--- config.mk ---
export PLATFORM = asap7
export DESIGN_NAME = seg7_capture
export DESIGN_NICKNAME = d
export VERILOG_FILES = /design/src/rtl/seg7_capture_pkg.sv /design/src/rtl/seg7_to_hex.sv /design/src/rtl/seg7_capture.sv
export SDC_FILE = /design/constraint.sdc
export NUM_CORES = 1
export LEC_CHECK = 0
export CELL_PAD_IN_SITES_DETAIL_PLACEMENT = 0
export CELL_PAD_IN_SITES_GLOBAL_PLACEMENT = 2
export CORE_MARGIN = 3
export CORE_UTILIZATION = 44
export CORNER = BC
export CTS_CLUSTER_DIAMETER = 10
export CTS_CLUSTER_SIZE = 30
export DETAILED_ROUTE_END_ITERATION = 12
export DONT_BUFFER_PORTS = 1
export GPL_TIMING_DRIVEN = 0
export MAX_ROUTING_LAYER = M5
export PLACE_DENSITY_LB_ADDON = 0.1
export SLEW_MARGIN = 20
export SYNTH_ARGS = -nofsm -noshare
export SYNTH_HDL_FRONTEND = slang
export SYNTH_SLANG_ARGS = --single-unit
--- constraint.sdc ---
# times in ps, capacitances in fF
create_clock -name clock -period 350 [get_ports clock]
set_input_delay 0 -clock clock [delete_from_list [all_inputs] [get_ports clock]]
set_output_delay 0 -clock clock [all_outputs]
set_load 1 [all_outputs]
--- src/rtl/seg7_capture_pkg.sv ---
// Shared constants for the seven-segment capture path: active-low segment
// patterns (bit 6 = g, bit 0 = a) and the dwell tracker state encoding.
package seg7_capture_pkg;

    localparam logic [6:0] SEG_0 = 7'b1000000;
    localparam logic [6:0] SEG_1 = 7'b1111001;
    localparam logic [6:0] SEG_2 = 7'b0100100;
    localparam logic [6:0] SEG_3 = 7'b0110000;
    localparam logic [6:0] SEG_4 = 7'b0011001;
    localparam logic [6:0] SEG_5 = 7'b0010010;
    localparam logic [6:0] SEG_6 = 7'b0000010;
    localparam logic [6:0] SEG_7 = 7'b1111000;
    localparam logic [6:0] SEG_8 = 7'b0000000;
    localparam logic [6:0] SEG_9 = 7'b0010000;
    localparam logic [6:0] SEG_A = 7'b0001000;
    localparam logic [6:0] SEG_B = 7'b0000011;
    localparam logic [6:0] SEG_C = 7'b1000110;
    localparam logic [6:0] SEG_D = 7'b0100001;
    localparam logic [6:0] SEG_E = 7'b0000110;
    localparam logic [6:0] SEG_F = 7'b0001110;

    typedef enum logic [1:0] {
        ST_IDLE  = 2'd0,
        ST_COUNT = 2'd1,
        ST_HELD  = 2'd2
    } state_t;

    // Decoded view of one segment pattern.
    typedef struct packed {
        logic       legal;
        logic [3:0] nibble;
    } hex_t;

endpackage

--- src/rtl/seg7_to_hex.sv ---
// Combinational inverse of the hex-to-seven-segment table; legal is low for
// any pattern outside the sixteen hex glyphs.
module seg7_to_hex
    import seg7_capture_pkg::*;
(
    input  logic [6:0] seg,
    output logic [3:0] nibble,
    output logic       legal
);

    hex_t dec;

    always_comb begin
        dec = '{legal: 1'b1, nibble: 4'h0};
        case (seg)
            SEG_0:   dec.nibble = 4'h0;
            SEG_1:   dec.nibble = 4'h1;
            SEG_2:   dec.nibble = 4'h2;
            SEG_3:   dec.nibble = 4'h3;
            SEG_4:   dec.nibble = 4'h4;
            SEG_5:   dec.nibble = 4'h5;
            SEG_6:   dec.nibble = 4'h6;
            SEG_7:   dec.nibble = 4'h7;
            SEG_8:   dec.nibble = 4'h8;
            SEG_9:   dec.nibble = 4'h9;
            SEG_A:   dec.nibble = 4'hA;
            SEG_B:   dec.nibble = 4'hB;
            SEG_C:   dec.nibble = 4'hC;
            SEG_D:   dec.nibble = 4'hD;
            SEG_E:   dec.nibble = 4'hE;
            SEG_F:   dec.nibble = 4'hF;
            default: dec = '{legal: 1'b0, nibble: 4'h0};
        endcase
    end

    assign nibble = dec.nibble;
    assign legal  = dec.legal;

endmodule

--- src/rtl/seg7_capture.sv ---
// Watches a multiplexed seven-segment bus and recovers the nibble on each
// digit once its pattern has dwelt unchanged for STABLE_CYCLES samples.
module seg7_capture
    import seg7_capture_pkg::*;
#(
    parameter int NUM_DIGITS    = 4,
    parameter int STABLE_CYCLES = 4,
    parameter int IDX_W         = 2
) (
    input  logic                    clock,
    input  logic                    reset,
    input  logic [6:0]              seg,
    input  logic [NUM_DIGITS-1:0]   dig_sel,
    output logic [4*NUM_DIGITS-1:0] value,
    output logic [NUM_DIGITS-1:0]   digit_valid,
    output logic                    frame_done,
    output logic                    bad_pattern,
    output logic [IDX_W-1:0]        bad_digit,
    output logic                    sel_err
);

    localparam logic [7:0] CAP_AT = 8'(STABLE_CYCLES - 1);

    state_t                         state;
    logic [7:0]                     count;
    logic [NUM_DIGITS-1:0]          seen;
    logic [6:0]                     prev_seg;
    logic [NUM_DIGITS-1:0]          prev_sel;
    logic [NUM_DIGITS-1:0][3:0]     nib_q;

    logic                           onehot;
    logic                           same;
    logic                           cap_hit;
    logic [IDX_W-1:0]               sel_idx;
    logic [NUM_DIGITS-1:0]          seen_nxt;
    logic [3:0]                     dec_nib;
    logic                           dec_legal;

    seg7_to_hex u_dec (
        .seg    (seg),
        .nibble (dec_nib),
        .legal  (dec_legal)
    );

    assign onehot = ($countones(dig_sel) == 1);
    assign same   = (seg == prev_seg) && (dig_sel == prev_sel);
    // The sample that brings the dwell to STABLE_CYCLES captures in the same edge.
    assign cap_hit  = onehot && same && (state == ST_COUNT) && (count == CAP_AT);
    assign seen_nxt = seen | dig_sel;

    always_comb begin
        sel_idx = '0;
        for (int i = 0; i < NUM_DIGITS; i++)
            if (dig_sel[i]) sel_idx = IDX_W'(i);
    end

    always_ff @(posedge clock) begin
        if (reset) begin
            state       <= ST_IDLE;
            count       <= '0;
            seen        <= '0;
            prev_seg    <= '0;
            prev_sel    <= '0;
            nib_q       <= '0;
            digit_valid <= '0;
            frame_done  <= 1'b0;
            bad_pattern <= 1'b0;
            bad_digit   <= '0;
            sel_err     <= 1'b0;
        end else begin
            frame_done  <= 1'b0;
            bad_pattern <= 1'b0;
            sel_err     <= 1'b0;

            if (!onehot) begin
                state   <= ST_IDLE;
                count   <= '0;
                sel_err <= 1'b1;
            end else if (state == ST_IDLE || !same) begin
                prev_seg <= seg;
                prev_sel <= dig_sel;
                count    <= 8'd1;
                state    <= ST_COUNT;
            end else if (state == ST_COUNT) begin
                count <= count + 8'd1;
                if (cap_hit) state <= ST_HELD;
            end

            if (cap_hit) begin
                for (int i = 0; i < NUM_DIGITS; i++) begin
                    if (dig_sel[i]) begin
                        digit_valid[i] <= dec_legal;
                        if (dec_legal) nib_q[i] <= dec_nib;
                    end
                end
                if (!dec_legal) begin
                    bad_pattern <= 1'b1;
                    bad_digit   <= sel_idx;
                end
                // A capture completing the frame also opens the next one.
                if (&seen_nxt) begin
                    frame_done <= 1'b1;
                    seen       <= '0;
                end else begin
                    seen <= seen_nxt;
                end
            end
        end
    end

    assign value = nib_q;

endmodule

* Word-level counts from Yosys, hierarchy flattened
Cells that the tools add are included.
Storage, ports and cells: flip-flop bits (word level) 50, bits of input ports 13, logic and storage cells 88
Cells by class: add/subtract/negate cells 4, equality and inequality tests 20, mux-type cells 14, bitwise operators 4, reduce and logical (&&, ||, !) cells 27
Operator list (number):
- case mux 4 bit (15 select lines) | 1
- equality test 7 bit (second input constant) | 4
- equality test 7 x 5 -> 1 bit (second input constant) | 3
- equality test 7 x 6 -> 1 bit (second input constant) | 3
- AND reduction 2 bit | 8
- OR reduction 16 bit | 1
- equality test 7 x 2 -> 1 bit (second input constant) | 2
- equality test 7 x 4 -> 1 bit (second input constant) | 2
- AND reduction 3 bit | 4
- 2-to-1 mux 1 bit | 10
- adder 8 x 1 -> 8 bit (second input constant) | 1
- equality test 8 x 2 -> 1 bit (second input constant) | 1
- equality test 7 x 3 -> 1 bit (second input constant) | 1
- equality test 7 bit | 1
- zero test 7 bit | 1
- adder 1 x 1 -> 2 bit | 2
- equality test 4 bit | 1
- logical AND 1 bit | 4
- 2-to-1 mux 2 bit | 2
- 2-to-1 mux 4 bit | 1
- bitwise OR 4 bit | 1
- AND reduction 4 bit | 1
- nonzero test 2 bit | 2
- OR reduction 2 bit | 2
- 8 further kinds | 10

* Logic depth before layout (Yosys ltp)
Gate-level depths: netlist of the first run.
depth in word-level cells 9, gate-level depth with buffers 9, gate-level depth less buffers 7

* Hierarchy
A second synthesis of the first run with hierarchy kept.
Second synthesis, totals: cells, all modules 332, area total of the unflattened synthesis 41.509 µm²
Modules (own cells, without submodules):
- seg7_capture | times used 1, cells an instance 284, area an instance 36.960 µm²
- seg7_to_hex | times used 1, cells an instance 48, area an instance 4.549 µm²

* Worst setup path after synthesis of the first run
No wires, ideal clock.
path kind flip-flop to flip-flop, start point register prev_seg[5], end point register prev_seg[0], setup time 10.1 ps, arrival 219.0 ps, path slack 120.9 ps, cell stages (with the launch flop) 9, clock period less this slack 229.1 ps, cells stage by stage DFFHQNx1 -> XNOR2x2 -> OR4x1 -> OR5x2 -> AOI21x1 -> OR2x2 -> BUFx6f -> NAND2x1 -> OA211x2
On the way: word-level cells in the longest chain between the ends 5
Ends and longest elaborated chain:
- start, declared | line seg7_capture.sv:27 | logic [6:0] prev_seg;
- start signal, assigned | line seg7_capture.sv:80 | prev_seg <= seg;
- equality test 7 bit | line seg7_capture.sv:46 | assign same = (seg == prev_seg) && (dig_sel == prev_sel);
- logical AND 1 bit | line seg7_capture.sv:46
- zero test 1 bit | line seg7_capture.sv:79 | end else if (state == ST_IDLE || !same) begin
- logical OR 1 bit | line seg7_capture.sv:79
- AND reduction 2 bit (no source line)
No other way between the ends. A chain may end at the register's enable or synchronous reset.

* Worst setup path after layout of the first run
start point register prev_seg[5], end point register prev_sel[3]
On the way: word-level cells in the longest chain between the ends 5
Ends and longest elaborated chain:
- equality test 7 bit | line seg7_capture.sv:46
- logical AND 1 bit | line seg7_capture.sv:46
- zero test 1 bit | line seg7_capture.sv:79
- logical OR 1 bit | line seg7_capture.sv:79
- AND reduction 2 bit (no source line)
- end signal, assigned | line seg7_capture.sv:81 | prev_sel <= dig_sel;
- end, declared | line seg7_capture.sv:28 | logic [NUM_DIGITS-1:0] prev_sel;
No other way between the ends.

==> impl_metrics.yaml, run 1 <==
routing:
  ant_nets: 0
  drt_iter0_drc: 38
  dr_total_vias: 2642
  drc: 0
  vias_per_cell: 6.46
  routed_wl_um: 787
  wl_per_cell_um: 1.92
  firstDrtPassIters: 4
logic_synthesis:
  synthesis.area_um2: 39.1
  synthArstFlopShare: 0
  yosys.area.top_type: "DFFHQNx1"
  syn_avg_cell_area_um2: 0.129
  yosys_most_used_dff: "DFFHQNx1"
  synth_most_common_cell: "DFFHQNx1"
  synth_warnings: 1
  seq_area_frac_synth: 0.373
  syn_nets: 317
  synth_common_cells: "DFFHQNx1 (50), INVx1 (43), OA211x2 (26), NAND2x1 (25), AND3x1 (14)"
  synth.top_cell.area_share: 0.373
  yosys-top-cells-area: "DFFHQNx1 (37%), OA211x2 (7.8%), NAND2x1 (5.6%), INVx1 (4.8%), AND3x1 (3.1%)"
  synth_seq_cells: 50
  netlist_instances: 304
  synth.distinct_cells: 36
critical_path:
  worstReg2RegStart: "prev_seg[5]"
  critPathLaunchType: "flip-flop"
  path_class: "reg -> reg"
  r2r_slack_ps: 100
  crit_fanout: 10
  required_ps: 388
  r2r-end: "prev_sel[3]"
  arrival_ps: 287
  cp-end-kind: "flip-flop"
  r2r_cells: 8
final_layout:
  fillers: 465
  drive_above_1_share: 0.399
  finalNetCount: 353
  area_delta_synth_final_pct: 13.4
  stdcell_count: 409
  diodes: 0
  postLayoutCellArea_um2: 44.4
outcome:
  violations: "hold timing"
  status: "finished, violations left"
timing:
  fmax_mhz: 4000
  skew_ps: 4.75
  max-slew-margin-rel: 0.840
  slew_viol_final: 0
  tns_ps: 0
  fin_crit_ps: 250
  setup_violations: 0
  fin_crit_sh: 0.714
  tightest_slew_ps: 51.1
  final_hold_viol_count: 3
  whs_ps: -1.35
  rsz0062_at_grt: "false"
global_route:
  busiest_layer: "M2"
  grt_pass1_vias: 2436
  grt_max_degree: 16
  m3_usage: 0.0716
  grt_first_pass_wirelength_um: 1260
  grt_util_m4: 0.0202
  grt_use_m2: 0.0915
  grt.overflow.total: 0
  grt_usage: 0.0515
power_and_ir_drop:
  p_total_uw: 449
  seq_power_share: 0.504
  power_density_nw_per_um2: 10100
  p_leak_nw: 29.0
  swShare: 0.242
  combPwrFrac: 0.149
  p_clk_frac: 0.347
  p_switching_uw: 109
  internal_power_uw: 340
  ir_worst_vdd_uv: 2600
place:
  hpwlAfterDp_um: 582
  gp_congestion: 0.567
  place_inst: 372
  placed_cell_area_um2: 41.1
  portBuffers: 0
cts:
  clockBufferDepth: 2
  htreeDepth: 2
  cts-root-buf: "BUFx2"
  clk_pin_slew_ps: 35
  cts_made_buffers: 5
  cts_tree: "built"
  ctsResizeCount: 0
  ctsHoldBuffers: 29
  cts_setup_buffers: 0
  clock_latency_ps: 43
  cts.sinks: 50
flow_run:
  cap_violations: 0
min_path:
  hp-start: "reset"
  whs_endpoint: "value[11]"
  hp-class: "in -> reg"
  holdPathStages: 4
floorplan:
  die_w_um: 15.4
  core_um2: 86.3
  ios: 38
  die_area_um2: 238
  die_h_um: 15.4
  num_rows: 34
  start_util: 0.454
-- power groups by stage --
stage | sequential [mW] | clock [mW] | combinational [mW]
CTS | 0.226 | 0.157 | 0.0672
detailed placement | 0.235 | 0 | 0.0589
global route | 0.227 | 0.163 | 0.0701
global placement | 0.235 | 0 | 0.0590
floorplan | 0.234 | 0 | 0.0536
finish | 0.226 | 0.156 | 0.0670
-- final cells by class --
cell class | count | area [um2] | area share
multi-input combinational | 192 | 20.5 | 0.463
sequential | 50 | 14.6 | 0.329
timing repair buffer | 29 | 2.11 | 0.0477
buffer | 18 | 2.07 | 0.0467
tap | 68 | 1.98 | 0.0447
inverter | 44 | 1.94 | 0.0437
clock buffer | 8 | 1.15 | 0.0260
-- placed cells by master (no fill, tap or decap) --
cell,netlist,routed
BUFx3,3,3
AND4x1,6,6
AND3x1,14,14
AND2x4,1,1
INVx1,43,43
AND2x2,9,9
DFFHQNx1,50,50
NAND2x2,3,3
OA21x2,10,10
OR4x1,5,5
AO21x1,11,11
AO22x1,2,2
BUFx24,0,1
BUFx6f,6,6
BUFx12f,1,1
NAND2x1,25,25
INVx2,1,1
BUFx12,0,1
AOI221x1,2,2
NOR3x1,1,1
OR5x2,1,1
AO22x2,3,3
BUFx4f,2,3
AND3x2,1,1
AO32x1,1,1
AO21x2,9,9
AOI21x1,10,10
OR3x1,12,12
OR2x2,9,9
XOR2x2,1,1
BUFx2,6,40
XNOR2x2,6,6
AND5x1,3,3
OAI21x1,1,1
OA211x2,26,26
XNOR2x1,6,6
NOR3x2,1,1
NOR2x1,13,13
-- flip-flops by register name, indices dropped and copies added (netlist names) --
register / count
digit_valid: 4
state: 2
count: 8
bad_pattern: 1
sel_err: 1
prev_seg: 7
frame_done: 1
prev_sel: 4
bad_digit: 2
seen: 4
value: 16
-- logic make-up after synthesis --
group / synth area share
simple gates: 0.253
compound gates: 0.216
flops: 0.373
xor+xnor: 0.0555
buf+inv: 0.102
-- layer usage --
| metal | up-vias | wire, um |
|---|---|---|
| M7 | - | 0 |
| M6 | 0 | 0 |
| M5 | 0 | 23 |
| M4 | 22 | 73 |
| M3 | 109 | 344 |
| M2 | 1426 | 346 |
| M1 | 1085 | - |
-- stage by stage --
step                      setup slack [ps]  utilization
after floorplan                        121            -
after global placement                 109        0.477
after detailed placement               110        0.477
after CTS                              100        0.514
after global routing                  93.4        0.514
final                                  100        0.514
-- worst max path at each step --
| stage | to | slack, ps | cells after the start | from |
|---|---|---|---|---|
| after global placement | prev_seg[0] | 109 | 7 | prev_seg[5] |
| after global routing | prev_sel[3] | 93 | 8 | prev_seg[5] |
| after floorplan | prev_seg[0] | 121 | 8 | prev_seg[5] |
| after CTS | prev_sel[3] | 100 | 8 | prev_seg[5] |
| final | prev_sel[3] | 100 | 8 | prev_seg[5] |
| after detailed placement | prev_seg[1] | 110 | 7 | prev_seg[5] |
-- critical path, stage by stage (launching register included) --
cell and delay (ps):
DFFHQNx1 47, XNOR2x2 27, OR4x1 25, OR5x2 48
AOI21x1 15, OR2x2 22, BUFx2 24, OA211x2 23
BUFx2 13
(Power assumes the default switching activity.)
==> run 2, diff against run 1 <==
Settings changed: CORE_UTILIZATION 44 to 41.
Clock period 350 ps to 230 ps, I/O delays scaled along.
==> run 2 against run 1 <==
The flow finishes with violations (hold timing, setup timing). Setup slack worse by 110 ps. Critical path depth is the same. Routed wire length increased by 4.6%. Sequential cell count unchanged. Combinational power rose by 67%. Final cell count rose by 3.9%. Sequential share of layout area decreased by 0.82 points. Sequential power up 52%. Fmax rose by 6.1%. Utilization fell by 1.9 points. Non-clock buffer count up 14. Via count is 0.91% higher. Critical endpoint is now value[2].
==> impl_metrics.yaml, run 2 (synthesized netlist as in run 1, its figures left out) <==
routing:
  drc: 0
  vias_per_cell: 6.27
  wl_per_cell_um: 1.94
  routed_wl_um: 823
  drt_iter0_drc: 59
  dr_total_vias: 2666
  firstDrtPassIters: 3
  ant_nets: 0
power_and_ir_drop:
  combPwrFrac: 0.185
  power_density_nw_per_um2: 13300
  internal_power_uw: 441
  seq_power_share: 0.567
  p_leak_nw: 30.4
  p_total_uw: 607
  p_clk_frac: 0.248
  swShare: 0.273
  ir_worst_vdd_uv: 3780
  p_switching_uw: 165
final_layout:
  diodes: 0
  largest_register_ffs: 16
  finalNetCount: 367
  drive_above_1_share: 0.434
  fillers: 524
  layout_common_cells: "DFFHQNx1 (50), BUFx2 (44), INVx1 (43)"
  area_delta_synth_final_pct: 16.3
  fin_util: 0.495
  layout_commonest_cell: "DFFHQNx1"
global_route:
  grt_pass1_vias: 2394
  grt.overflow.total: 0
  grt_usage: 0.0513
  grt_first_pass_wirelength_um: 1270
  grt_max_degree: 15
min_path:
  whs_endpoint: "prev_sel[0]"
  holdPathStages: 1
  hp-start: "dig_sel[0]"
  hp-class: "in -> reg"
floorplan:
  start_util: 0.426
  ios: 38
  num_rows: 35
  core_um2: 91.9
  die_w_um: 15.8
  die_h_um: 15.8
  die_area_um2: 249
critical_path:
  r2r_cells: 8
  worstReg2RegStart: "prev_seg[5]"
  arrival_ps: 278
  cp-end-kind: "flip-flop"
  r2r_slack_ps: -5
  critPathLaunchType: "flip-flop"
  path_class: "reg -> reg"
  crit_fanout: 8
  required_ps: 272
  r2r-end: "value[2]"
timing:
  fin_crit_ps: 235
  slew_viol_final: 0
  rsz0062_at_grt: "true"
  max-slew-margin-rel: 0.847
  whs_ps: -35.3
  fin_crit_sh: 1.02
  final_hold_viol_count: 7
  setup_violations: 16
  fmax_mhz: 4250
  finalWorstSetupSlack_ps: -5.43
  tightest_slew_ps: 49.0
  skew_ps: 5.06
cts:
  clk_pin_slew_ps: 35
  cts-root-buf: "BUFx2"
  clockBufferDepth: 2
  cts.sinks: 50
  cts_made_buffers: 5
  clock_latency_ps: 43
  cts_tree: "built"
  htreeDepth: 2
outcome:
  status: "finished, violations left"
  violations: "hold timing, setup timing"
flow_run:
  cap_violations: 0
place:
  hpwlAfterDp_um: 602
  portBuffers: 0
  gp_congestion: 0.567
-- run 2: layer usage --
metal,vias to the layer above,part of all wire,wire length [um],global-route usage
M7,-,0,0,-
M6,0,0,0,-
M1,1115,-,-,-
M3,91,0.46,381,0.0735
M5,0,0.036,30,0.0111
M2,1434,0.44,361,0.0923
M4,26,0.061,50,0.0147
-- run 2: final cells by class --
type	instances	area (um2)	area share
repair buffers	43	3.41	0.0750
multi-input cells	192	20.8	0.457
clock buffers	7	0.510	0.0112
plain buffers	18	2.14	0.0471
well taps	70	2.04	0.0449
inverters	44	1.94	0.0426
flip-flops and latches	50	14.6	0.320
clock inverters	1	0.0729	0.00160
-- run 2: worst max-delay path, cell delays in order, from the launching register on --
cell and delay [ps]:
DFFHQNx1 47, XNOR2x2 27, OR4x1 24, OR5x2 43, NOR3x2 16, BUFx12f 17
NAND2x2 12, OA211x2 25, AO21x2 18
-- run 2: power by group through the flow --
stage	clock network (mW)	registers [mW]	logic [mW]
final	0.150	0.344	0.112
after global routing	0.160	0.345	0.118
after CTS	0.152	0.344	0.109
after detailed placement	0	0.357	0.0896
after global placement	0	0.357	0.0901
after floorplan	0	0.357	0.0816
-- run 2: stage by stage --
stage                     setup WS (ps)  setup TNS (ps)  std cells  area, um2
after global placement            -13.5            -289        374       41.2
after global routing              -11.3            -190        425       45.5
after floorplan                   0.893               0        304       39.1
after CTS                         -4.06           -30.9        422       45.0
final                             -5.43           -43.3        425       45.5
after detailed placement          -13.2            -295        374       41.2
-- run 2: how the worst max path moves through the flow --
stage	from	end	slack, ps
floorplan	prev_seg[5]	prev_seg[0]	0.9
global placement	prev_seg[5]	prev_seg[5]	-13
detailed placement	prev_seg[5]	prev_seg[4]	-13
CTS	prev_seg[5]	value[2]	-4
global route	prev_seg[5]	value[2]	-11
finish	prev_seg[5]	value[2]	-5
-- run 2: timing repair --
action	4_1_cts	5_1_grt
endpoints found under the hold margin	39	8
setup endpoints to repair	30	35
setup buffers	9	1
gates resized for setup	4	7
pin swaps	21	7
hold buffers	31	1
cloned	0	1
==> run 3, diff against run 2 <==
Settings changed: MAX_ROUTING_LAYER M5 to not set.
Clock period 230 ps to 218 ps, I/O delays scaled along.
==> run 3 against run 2 <==
Register-to-register slack lost 8 ps. Highest routed layer unchanged. The flow finishes with violations (setup timing). Via count rose by 2.4%. Critical endpoint is now value[8]. Die area did not move. Clock-buffer cell count shrank 1. First-iteration DRC count grew 25%. Critical path depth unchanged. Sequential power increased by 6%. Global-route usage down 1.2 points.
==> impl_metrics.yaml, run 3 (synthesized netlist as in run 1, its figures left out) <==
global_route:
  grt.overflow.total: 0
  grt_first_pass_wirelength_um: 1270
  grt_usage: 0.0395
  grt_max_degree: 16
  grt_pass1_vias: 2465
routing:
  vias_per_cell: 6.42
  drc: 0
  dr_total_vias: 2730
  drt_iter0_drc: 74
  route.m4.wl_um: 57
  ant_nets: 0
  wl_m2_um: 352
  wl_m3_um: 378
  firstDrtPassIters: 3
  wl_per_cell_um: 1.92
  routed_wl_um: 816
power_and_ir_drop:
  ir_worst_vdd_uv: 4150
  seq_power_share: 0.564
  p_leak_nw: 30.7
  combPwrFrac: 0.183
  p_switching_uw: 178
  power_density_nw_per_um2: 14100
  swShare: 0.276
  internal_power_uw: 466
  p_clk_frac: 0.254
cts:
  cts.sinks: 50
  cts_made_buffers: 5
  cts_tree: "built"
  htreeDepth: 2
  clock_latency_ps: 43
  cts-root-buf: "BUFx2"
  clockBufferDepth: 2
  clk_pin_slew_ps: 34
timing:
  max-slew-margin-rel: 0.863
  fmax_mhz: 4320
  fin_crit_sh: 1.06
  fin_crit_ps: 231
  tightest_slew_ps: 43.7
  setup_violations: 37
  skew_ps: 4.77
  rsz0062_at_grt: "true"
  finalWorstSetupSlack_ps: -13.3
  final_hold_viol_count: 0
  slew_viol_final: 0
critical_path:
  required_ps: 261
  r2r_slack_ps: -13
  arrival_ps: 275
  worstReg2RegStart: "prev_sel[3]"
  path_class: "reg -> reg"
  r2r-end: "value[8]"
  r2r_cells: 8
  crit_fanout: 8
  cp-end-kind: "flip-flop"
  critPathLaunchType: "flip-flop"
floorplan:
  num_rows: 35
  die_w_um: 15.8
  start_util: 0.426
  core_um2: 91.9
  die_area_um2: 249
  ios: 38
  die_h_um: 15.8
final_layout:
  regArea_um2: 14.6
  layout_commonest_cell: "DFFHQNx1"
  fillers: 497
  diodes: 0
  finalNetCount: 367
  area_delta_synth_final_pct: 16.8
  largest_register_ffs: 16
  multiInputGateArea_um2: 20.9
  drive_above_1_share: 0.439
  fin_util: 0.497
  layout_common_cells: "DFFHQNx1 (50), INVx1 (43), BUFx2 (38)"
outcome:
  status: "finished, violations left"
  violations: "setup timing"
min_path:
  hp-class: "in -> reg"
  holdPathStages: 4
  whs_endpoint: "prev_seg[5]"
  hp-start: "seg[5]"
place:
  portBuffers: 0
  hpwlAfterDp_um: 596
  dpl_worst_slack_ps: -16.7
  gp_congestion: 0.515
flow_run:
  cap_violations: 0
[run 3: changes by cell type in the layout (fill, tap and decap cells not counted)]
cell | previous run | this run
AND2x4 | 1 | 2
OR2x6 | 1 | 0
NAND2x2 | 3 | 4
NOR2x1 | 10 | 9
BUFx2 | 44 | 38
NAND2x1 | 25 | 24
AND2x2 | 9 | 8
BUFx3 | 12 | 16
OR2x2 | 8 | 9
INVx3 | 1 | 2
NOR2x2 | 3 | 4
BUFx4f | 2 | 3
[run 3: timing repair]
| action | in CTS | in global routing |
|---|---|---|
| hold buffers | 28 | 0 |
| setup buffers | 9 | 5 |
| resized for setup | 9 | 3 |
| cloned | 1 | 0 |
| hold endpoints to repair | 41 | 0 |
| pin swaps | 8 | 14 |
| endpoints found under the setup margin | 33 | 46 |
[run 3: worst max-delay path, stage by stage (launching register included)]
cell,delay (ps)
DFFHQNx1,47
XNOR2x2,27
OR4x1,24
OR5x2,42
NOR3x2,15
BUFx12f,16
NAND2x2,13
OA211x2,26
AO21x2,18
[run 3: metal layers]
metal	track usage	up-vias	share of wire
M1	-	1113	-
M2	0.0870	1513	0.43
M3	0.0761	78	0.46
M4	0.0176	26	0.070
M5	0.0113	0	0.034
M6	0	0	0
M7	0	-	0
[run 3: cell type report]
| cell class | instances | area share |
|---|---|---|
| Inverter | 44 | 0.0424 |
| Tap cell | 70 | 0.0447 |
| Sequential cell | 50 | 0.319 |
| Multi-Input combinational cell | 192 | 0.457 |
| Buffer | 18 | 0.0469 |
| Timing Repair Buffer | 43 | 0.0759 |
| Clock buffer | 6 | 0.0105 |
| Clock inverter | 2 | 0.00319 |
[run 3: per-stage QoR]
stage	hold WS (ps)	area (um2)	power, mW	instances	TNS (ps)
floorplan	8.52	39.2	0.463	304	-103
global placement	12.1	41.2	0.472	374	-424
detailed placement	12.2	41.2	0.472	374	-416
CTS	2.75	45.1	0.647	420	-287
global route	2.19	45.7	0.661	425	-553
finish	3.94	45.7	0.644	425	-329
[run 3: worst max path at each step]
stage                           start             end  slack [ps]  cells after the start
after floorplan           prev_sel[1]     prev_seg[2]          -5                      8
after global placement    prev_sel[1]     prev_seg[6]         -17                      7
after detailed placement  prev_sel[1]     prev_seg[6]         -17                      7
after CTS                 prev_seg[6]  digit_valid[3]         -13                      7
after global routing      prev_sel[3]        value[8]         -18                      8
final                     prev_sel[3]        value[8]         -13                      8
[run 3: power by group through the flow]
stage / combinational, mW / sequential (mW) / clock (mW)
after floorplan: 0.0863 / 0.376 / 0
final: 0.118 / 0.363 / 0.163
after detailed placement: 0.0949 / 0.377 / 0
after global routing: 0.123 / 0.364 / 0.175
after global placement: 0.0952 / 0.377 / 0
after CTS: 0.118 / 0.363 / 0.167
